File: src/rtl/pe_fetch_unit.sv
// pe_fetch_unit
//   Initiator side of a multi-lane instruction-memory read interface. Each PE
//   lane owns a program counter, issues word reads to the shared instruction
//   memory, and hands returned words to its decode stage in order through a
//   valid/ready handshake. Each lane buffers up to two words (output register
//   plus skid) and accepts branch/jump redirects.
//
// Ports
//   clk             clock, all state updates on the rising edge
//   rst             synchronous active-high reset
//   enable          per-lane run; 0 stops new fetches
//   redirect_valid  per-lane redirect strobe
//   redirect_pc     per-lane redirect target, lane i at [i*XLEN +: XLEN]
//   read_enable     per-lane fetch request to instruction memory
//   PC              per-lane fetch address (same packing as redirect_pc)
//   instruction     per-lane read data, valid one cycle after read_enable
//   instr_valid     per-lane output valid
//   instr_out       per-lane output instruction
//   instr_pc        per-lane address the output instruction came from
//   instr_ready     per-lane consumer ready
module pe_fetch_unit #(
  parameter int              NUM_PE   = 4,
  parameter int              XLEN     = 32,
  parameter logic [XLEN-1:0] RESET_PC = '0,
  parameter logic [XLEN-1:0] PC_STEP  = XLEN'(1)
) (
  input  logic                   clk,
  input  logic                   rst,
  input  logic [NUM_PE-1:0]      enable,
  input  logic [NUM_PE-1:0]      redirect_valid,
  input  logic [NUM_PE*XLEN-1:0] redirect_pc,
  output logic [NUM_PE-1:0]      read_enable,
  output logic [NUM_PE*XLEN-1:0] PC,
  input  logic [NUM_PE*XLEN-1:0] instruction,
  output logic [NUM_PE-1:0]      instr_valid,
  output logic [NUM_PE*XLEN-1:0] instr_out,
  output logic [NUM_PE*XLEN-1:0] instr_pc,
  input  logic [NUM_PE-1:0]      instr_ready
);

  for (genvar i = 0; i < NUM_PE; i++) begin : g_lane

    // Control state (reset) and data state (qualified by the valid bits).
    logic            infl_q, infl_d;
    logic            drop_q, drop_d;
    logic            out_valid_q, out_valid_d;
    logic            skid_valid_q, skid_valid_d;
    logic [XLEN-1:0] pc_q, pc_d;
    logic [XLEN-1:0] infl_pc_q, infl_pc_d;
    logic [XLEN-1:0] out_instr_q, out_instr_d;
    logic [XLEN-1:0] out_pc_q, out_pc_d;
    logic [XLEN-1:0] skid_instr_q, skid_instr_d;
    logic [XLEN-1:0] skid_pc_q, skid_pc_d;

    logic            pop;
    logic            cap;
    logic            issue;
    logic [1:0]      occ;
    logic [XLEN-1:0] rsp;

    assign rsp = instruction[i*XLEN +: XLEN];
    assign pop = out_valid_q & instr_ready[i] & ~rst;
    // pop implies out_valid_q, so the subtraction never underflows.
    assign occ = 2'(out_valid_q) + 2'(skid_valid_q) + 2'(infl_q) - 2'(pop);
    assign cap = infl_q & ~drop_q;
    // Occupancy counts the in-flight word, so a stalled lane stops issuing
    // before the skid could overflow.
    assign issue = enable[i] & ~redirect_valid[i] & ~rst & (occ < 2'd2);

    assign read_enable[i]               = issue;
    assign PC[i*XLEN +: XLEN]           = rst ? RESET_PC : pc_q;
    assign instr_valid[i]               = out_valid_q & ~rst;
    assign instr_out[i*XLEN +: XLEN]    = rst ? '0 : out_instr_q;
    assign instr_pc[i*XLEN +: XLEN]     = rst ? '0 : out_pc_q;

    always_comb begin
      // NOTE: every variable gets a default first so no path leaves one
      // unassigned, which would otherwise infer a latch.
      pc_d         = pc_q;
      infl_pc_d    = infl_pc_q;
      infl_d       = issue;
      // drop_q only covers the cycle right after a redirect; it is cleared
      // unconditionally afterwards so it can never swallow a target word.
      drop_d       = 1'b0;
      out_valid_d  = out_valid_q;
      out_instr_d  = out_instr_q;
      out_pc_d     = out_pc_q;
      skid_valid_d = skid_valid_q;
      skid_instr_d = skid_instr_q;
      skid_pc_d    = skid_pc_q;

      if (issue) begin
        pc_d      = pc_q + PC_STEP;
        infl_pc_d = pc_q;
      end

      if (redirect_valid[i]) begin
        // Redirect wins over capture and pop: the word returning now and
        // everything buffered belong to the abandoned path.
        pc_d         = redirect_pc[i*XLEN +: XLEN];
        out_valid_d  = 1'b0;
        skid_valid_d = 1'b0;
        drop_d       = infl_q;
      end else if (pop) begin
        if (skid_valid_q) begin
          out_valid_d  = 1'b1;
          out_instr_d  = skid_instr_q;
          out_pc_d     = skid_pc_q;
          skid_valid_d = cap;
          skid_instr_d = rsp;
          skid_pc_d    = infl_pc_q;
        end else begin
          out_valid_d = cap;
          out_instr_d = rsp;
          out_pc_d    = infl_pc_q;
        end
      end else if (cap) begin
        if (!out_valid_q) begin
          out_valid_d = 1'b1;
          out_instr_d = rsp;
          out_pc_d    = infl_pc_q;
        end else begin
          skid_valid_d = 1'b1;
          skid_instr_d = rsp;
          skid_pc_d    = infl_pc_q;
        end
      end
    end

    // NOTE: sequential state uses non-blocking assignments so every register
    // samples the pre-edge values regardless of statement order.
    always_ff @(posedge clk) begin
      if (rst) begin
        pc_q         <= RESET_PC;
        infl_q       <= 1'b0;
        drop_q       <= 1'b0;
        out_valid_q  <= 1'b0;
        skid_valid_q <= 1'b0;
      end else begin
        pc_q         <= pc_d;
        infl_q       <= infl_d;
        drop_q       <= drop_d;
        out_valid_q  <= out_valid_d;
        skid_valid_q <= skid_valid_d;
      end
    end

    // NOTE: payload registers carry no reset; the valid bits above make their
    // contents irrelevant until written, and the outputs are forced to zero
    // while rst is high.
    always_ff @(posedge clk) begin
      infl_pc_q    <= infl_pc_d;
      out_instr_q  <= out_instr_d;
      out_pc_q     <= out_pc_d;
      skid_instr_q <= skid_instr_d;
      skid_pc_q    <= skid_pc_d;
    end

  end : g_lane

endmodule
File: config.mk
export PLATFORM = ihp-sg13g2
export DESIGN_NAME = pe_fetch_unit
export DESIGN_NICKNAME = d
export VERILOG_FILES = /design/src/rtl/pe_fetch_unit.sv
export SDC_FILE = /design/constraint.sdc
export NUM_CORES = 1
export LEC_CHECK = 0
export BUFFER_PORTS_ARGS = -buffer_cell sg13g2_buf_2
export CELL_PAD_IN_SITES_DETAIL_PLACEMENT = 1
export CELL_PAD_IN_SITES_GLOBAL_PLACEMENT = 1
export CORE_MARGIN = 25
export CORE_UTILIZATION = 25
export DETAILED_ROUTE_END_ITERATION = 16
export HOLD_SLACK_MARGIN = 0.1
export PLACE_DENSITY = 0.57
export SLEW_MARGIN = 20
export SYNTH_ARGS = -nofsm -noshare
export SYNTH_HDL_FRONTEND = slang
export SYNTH_SLANG_ARGS = --single-unit
File: constraint.sdc
create_clock -name clk -period 1.9 [get_ports clk]
set_input_delay 0.38 -clock clk [delete_from_list [all_inputs] [get_ports clk]]
set_output_delay 0.38 -clock clk [all_outputs]
set_load 0.05 [all_outputs]
==> impl_results.html <==
<table>
<tr><th>Metric</th><th>Value</th></tr>
<tr><th colspan="2">Floorplan</th></tr>
<tr><td>Initial cell density of the core</td><td>roughly 25%</td></tr>
<tr><td>Die H</td><td>just under 600 um</td></tr>
<tr><td>Floorplan Core Area</td><td>0.281 mm2</td></tr>
<tr><td>Die Wd</td><td>582 um</td></tr>
<tr><td>Count of inserted tapcells</td><td>0</td></tr>
<tr><td>Io pins</td><td>662</td></tr>
<tr><td>Std-Cell Rows</td><td>140</td></tr>
<tr><td>Floorplan die area</td><td>about 0.34 mm2</td></tr>
<tr><th colspan="2">Logic synthesis</th></tr>
<tr><td>Count of different cell masters after synthesis</td><td>36</td></tr>
<tr><td>Gate Count Post-Synth</td><td>3,865</td></tr>
<tr><td>Share of the synthesized area in the top cell type</td><td>54.3%</td></tr>
<tr><td>Cell Area, Synth</td><td>0.0708 mm2</td></tr>
<tr><td>Synth Register Bits</td><td>784</td></tr>
<tr><td>Yosys Warn Count</td><td>1</td></tr>
<tr><td>Synth top area cells</td><td>dfrbpq_1 (54%), mux2_1 (13%), a21oi_1 (6.8%)</td></tr>
<tr><td>Register area share after synthesis</td><td>54.3%</td></tr>
<tr><td>Synthesized area per cell</td><td>between 15 and 20 um2</td></tr>
<tr><td>Cell taking the most area after synthesis</td><td>dfrbpq_1</td></tr>
<tr><th colspan="2">Worst setup path</th></tr>
<tr><td>Register-to-Register Setup Slack</td><td>190 ps</td></tr>
<tr><td>Delay of the slowest cell on the worst path</td><td>~390 ps</td></tr>
<tr><td>Bufs and invs on worst path</td><td>6</td></tr>
<tr><td>Arrival time at the worst endpoint</td><td>2170 ps</td></tr>
<tr><td>Category of the worst setup path capture point</td><td>register</td></tr>
<tr><td>Crit path max fanout</td><td>8</td></tr>
<tr><td>Kind of launch point of the worst setup path</td><td>primary input</td></tr>
<tr><td>Critical path type</td><td>in2reg</td></tr>
<tr><td>Slowest stage cell on the critical path</td><td>dlygate4sd3_1</td></tr>
<tr><td>Cell type group with the largest total delay on the critical path</td><td>buffers and inverters</td></tr>
<tr><td>Launch point of the worst reg-to-reg path</td><td>g_lane[1].infl_q</td></tr>
<tr><td>Required time at the endpoint of the critical path</td><td>between 2000 and 2500 ps</td></tr>
<tr><td>FF-to-FF path depth</td><td>9</td></tr>
<tr><td>Ordered cell list for the critical path</td><td>dlygate4sd3_1 -&gt; buf_2 -&gt; nand2b_1 -&gt; nand3_1 -&gt; nand4_1 -&gt; buf_4 -&gt; buf_2 -&gt; buf_1 -&gt; nor3_1 -&gt; a21oi_1 -&gt; dlygate4sd3_1 -&gt; a21oi_1</td></tr>
<tr><td>Terminus of the critical flop-to-flop path</td><td>g_lane[1].out_pc_q[0]</td></tr>
<tr><th colspan="2">Detailed routing</th></tr>
<tr><td>Final routed DRC violation total</td><td>0</td></tr>
<tr><td>Number of nets with antenna violations after routing</td><td>0</td></tr>
<tr><td>Total via count after detailed routing</td><td>31.3k</td></tr>
<tr><td>DR iter-0 viols</td><td>1,118</td></tr>
<tr><td>Mean routed wirelength per cell</td><td>33.0 um</td></tr>
<tr><td>Via-to-Cell Ratio</td><td>5.39</td></tr>
<tr><td>Length of the first detailed-routing pass in iterations</td><td>4</td></tr>
<tr><td>Wirelength, routed</td><td>192 mm</td></tr>
<tr><th colspan="2">GRT</th></tr>
<tr><td>Global-route wire length before repair</td><td>between 200 and 300 mm</td></tr>
<tr><td>Initial antenna violation count</td><td>5</td></tr>
<tr><td>Overflow after GRT</td><td>0</td></tr>
<tr><td>Maximum number of pins on one net before global-route repair</td><td>17</td></tr>
<tr><td>Via count of the first global-routing pass</td><td>34.8k</td></tr>
<tr><td>Global-route total usage across every layer</td><td>7.16%</td></tr>
<tr><th colspan="2">Clocking</th></tr>
<tr><td>CTS buffer count</td><td>115</td></tr>
<tr><td>Number of H-tree levels</td><td>4</td></tr>
<tr><td>TritonCTS clock tree</td><td>built</td></tr>
<tr><td>Maximum clock path buffer count</td><td>3</td></tr>
<tr><td>Clock latency on the worst-skew pair</td><td>approximately 400 ps</td></tr>
<tr><td>Clock-pin transition on the worst setup and hold timing paths</td><td>30 ps</td></tr>
<tr><td>Cell at the root of the clock tree</td><td>buf_16</td></tr>
<tr><td>Clock Sink Count</td><td>784</td></tr>
<tr><th colspan="2">Power</th></tr>
<tr><td>Total net switching power</td><td>0.00951 W</td></tr>
<tr><td>Share of power burned in registers</td><td>between 50% and 60%</td></tr>
<tr><td>Power, Total</td><td>approximately 0.047 W</td></tr>
<tr><td>Highest ir drop seen on vdd</td><td>roughly 14 mV</td></tr>
<tr><td>Switching share of power</td><td>20.4%</td></tr>
<tr><td>Clk pwr share</td><td>32.4%</td></tr>
<tr><td>Internal power</td><td>0.0371 W</td></tr>
<tr><td>Standby leakage power</td><td>approximately 12,000 nW</td></tr>
<tr><td>Logic gate share of total power</td><td>12.6%</td></tr>
<tr><td>Power density over cell area</td><td>499 mW/mm2</td></tr>
<tr><th colspan="2">STA</th></tr>
<tr><td>Total count of max-transition violations in the final report</td><td>0</td></tr>
<tr><td>Worst Slack Setup Final</td><td>-18.9 ps</td></tr>
<tr><td>Setup TNS</td><td>-18.9 ps</td></tr>
<tr><td>Pins over their fanout limit</td><td>1</td></tr>
<tr><td>Clock period minus final worst setup slack</td><td>1920 ps</td></tr>
<tr><td>Endpoints failing hold</td><td>0</td></tr>
<tr><td>Number of failing setup endpoints in the final timing report</td><td>1</td></tr>
<tr><td>RSZ-0062 raised after global routing</td><td>false</td></tr>
<tr><td>Transition time of the tightest slew-check pin</td><td>~340 ps</td></tr>
<tr><td>Fmax achieved</td><td>521 MHz</td></tr>
<tr><td>Max Clock Skew</td><td>around 30 ps</td></tr>
<tr><td>Share of the cycle needed by the critical path after routing</td><td>101%</td></tr>
<tr><td>Tightest slew margin relative to the limit</td><td>between 80 and 90%</td></tr>
<tr><th colspan="2">Placed design</th></tr>
<tr><td>Total half-perimeter wirelength after legalization and detailed placement</td><td>between 150 and 200 mm</td></tr>
<tr><td>Routability-driven placement congestion ratio</td><td>0.585</td></tr>
<tr><td>Port-buffer cells</td><td>approximately 660</td></tr>
<tr><th colspan="2">Status</th></tr>
<tr><td>Failing checks</td><td>max-fanout violations, negative setup slack</td></tr>
<tr><td>Run status</td><td>finished, violations left</td></tr>
<tr><th colspan="2">Min path</th></tr>
<tr><td>Worst Min Path Start</td><td>redirect_pc[98]</td></tr>
<tr><td>Sink of the worst hold path</td><td>g_lane[3].pc_q[2]</td></tr>
<tr><td>Hold crit path type</td><td>in2reg</td></tr>
<tr><td>Worst Hold Depth</td><td>3</td></tr>
<tr><th colspan="2">Flow run</th></tr>
<tr><td>Maxcap violations</td><td>0</td></tr>
<tr><th colspan="2">Final layout</th></tr>
<tr><td>Nets@finish</td><td>6,067</td></tr>
<tr><td>Ratio of cells with drive above 1 in the final layout</td><td>17.1%</td></tr>
<tr><td>Area added between synthesis and finish</td><td>32.0%</td></tr>
</table>
## Yosys cell counts
library cell	instances
nor2_2	5
nor4_1	13
and3_1	17
and2_1	109
tiehi	1
nor2_1	339
nor3_2	1
or3_1	5
buf_8	23
nand3b_1	12
nor3_1	28
nor4_2	7
a221oi_1	12
and4_1	21
a21o_1	12
xor2_1	1
a22oi_1	83
nand2_1	126
or4_1	2
xnor2_1	4
or2_1	12
inv_4	3
nor2b_1	512
nand2b_1	28
mux2_1	492
a21oi_2	2
inv_1	59
buf_2	149
buf_1	211
buf_16	2
nand4_1	46
o21ai_1	123
a21oi_1	528
dfrbpq_1	784
nand3_1	47
buf_4	46
## flip-flops by register name, indices dropped and copies added (netlist names)
signal,cells
g_lane.skid_instr_q,128
g_lane.infl_pc_q,128
g_lane.out_pc_q,128
g_lane.skid_pc_q,128
g_lane.skid_valid_q,4
g_lane.infl_q,4
g_lane.out_valid_q,4
g_lane.drop_q,4
g_lane.pc_q,128
g_lane.out_instr_q,128
## final cells by class
cell class              instances  area [um2]
diodes                          1        5.44
multi-input cells            2587       27900
tie cells                     784        5690
flip-flops and latches        784       38400
fillers                     19700      188000
inverters                      62         359
clock buffers                 129        5850
repair buffers               1463       15200
## cell usage in the layout, fill, tap and decap left out, types with 47 or more instances in the layout
cell	n
buf_8	52
and2_1	109
buf_16	129
a21oi_1	528
nand3_1	47
o21ai_1	123
nor2b_1	507
inv_1	58
dlygate4sd3_1	241
nor2_1	338
a22oi_1	83
buf_2	755
buf_1	384
mux2_1	492
tiehi	784
dfrbpq_1	783
nand2_1	125
## stage by stage
step | hold WS, ps | worst slack [ps] | std cells | util, % | instance area [um2]
floorplan | 263 | 65.3 | 4648 | - | 76500
global placement | 273 | 23.6 | 5423 | 29.6 | 83400
detailed placement | 279 | -319 | 5430 | 29.7 | 83400
CTS | 100 | 2.55 | 5791 | 33.1 | 93100
global route | 102 | 4.71 | 5809 | 33.2 | 93400
finish | 265 | -18.9 | 5810 | 33.2 | 93400
## worst min-delay path: cells and delay by family
kind | cells | cell delay [ps]
AO/OA/AOI/OAI | 2 | 160
buffers and inverters | 1 | 60
## metal layers
metal	up-vias	routed length, um	share of wire [%]	GRT usage (%)
Metal5	-	72	0.038	0
Metal4	8	1470	0.77	0.0401
Metal3	205	89900	47	12.3
Metal2	14300	100000	52	16.6
Metal1	16800	-	-	-
## power by group through the flow
| stage | clock [W] | sequential, W | combinational [W] |
|---|---|---|---|
| after floorplan | 0 | 0.0253 | 0.00400 |
| after global placement | 0 | 0.0259 | 0.00548 |
| after detailed placement | 0 | 0.0259 | 0.00554 |
| after CTS | 0.0154 | 0.0257 | 0.00588 |
| after global routing | 0.0160 | 0.0259 | 0.00636 |
| final | 0.0151 | 0.0257 | 0.00586 |
## timing repair
item | in CTS | in global routing
setup endpoints to repair | 38 | 46
endpoints found under the hold margin | 263 | 12
setup buffers | 2 | 7
hold buffers | 230 | 11
pin swaps | 2 | 4
gates resized for setup | 10 | 26
## how the worst max path moves through the flow
stage / startpoint / end / slack, ps / depth (start not counted)
2_1_floorplan: rst / read_enable[1] / 70 / 11
4_1_cts: rst / instr_pc[91] / 3 / 8
3_3_place_gp: rst / g_lane[1].pc_q[28] / 20 / 10
5_1_grt: instr_ready[3] / read_enable[3] / 5 / 8
3_5_place_dp: rst / g_lane[1].out_pc_q[29] / -320 / 13
6_report: instr_ready[3] / g_lane[3].pc_q[13] / -20 / 12
## cells by family after synthesis
| group | count (synthesis) | share of synthesized area [%] |
|---|---|---|
| flip-flops | 784 | 54.3 |
| other | 1 | 0.0103 |
| AND/OR/NAND/NOR | 1330 | 16.5 |
| XOR/XNOR | 5 | 0.103 |
| buffers and inverters | 493 | 6.41 |
| AO/OA/AOI/OAI | 760 | 10.1 |
| multiplexers | 492 | 12.6 |
Power figures use the tool's default switching activity.
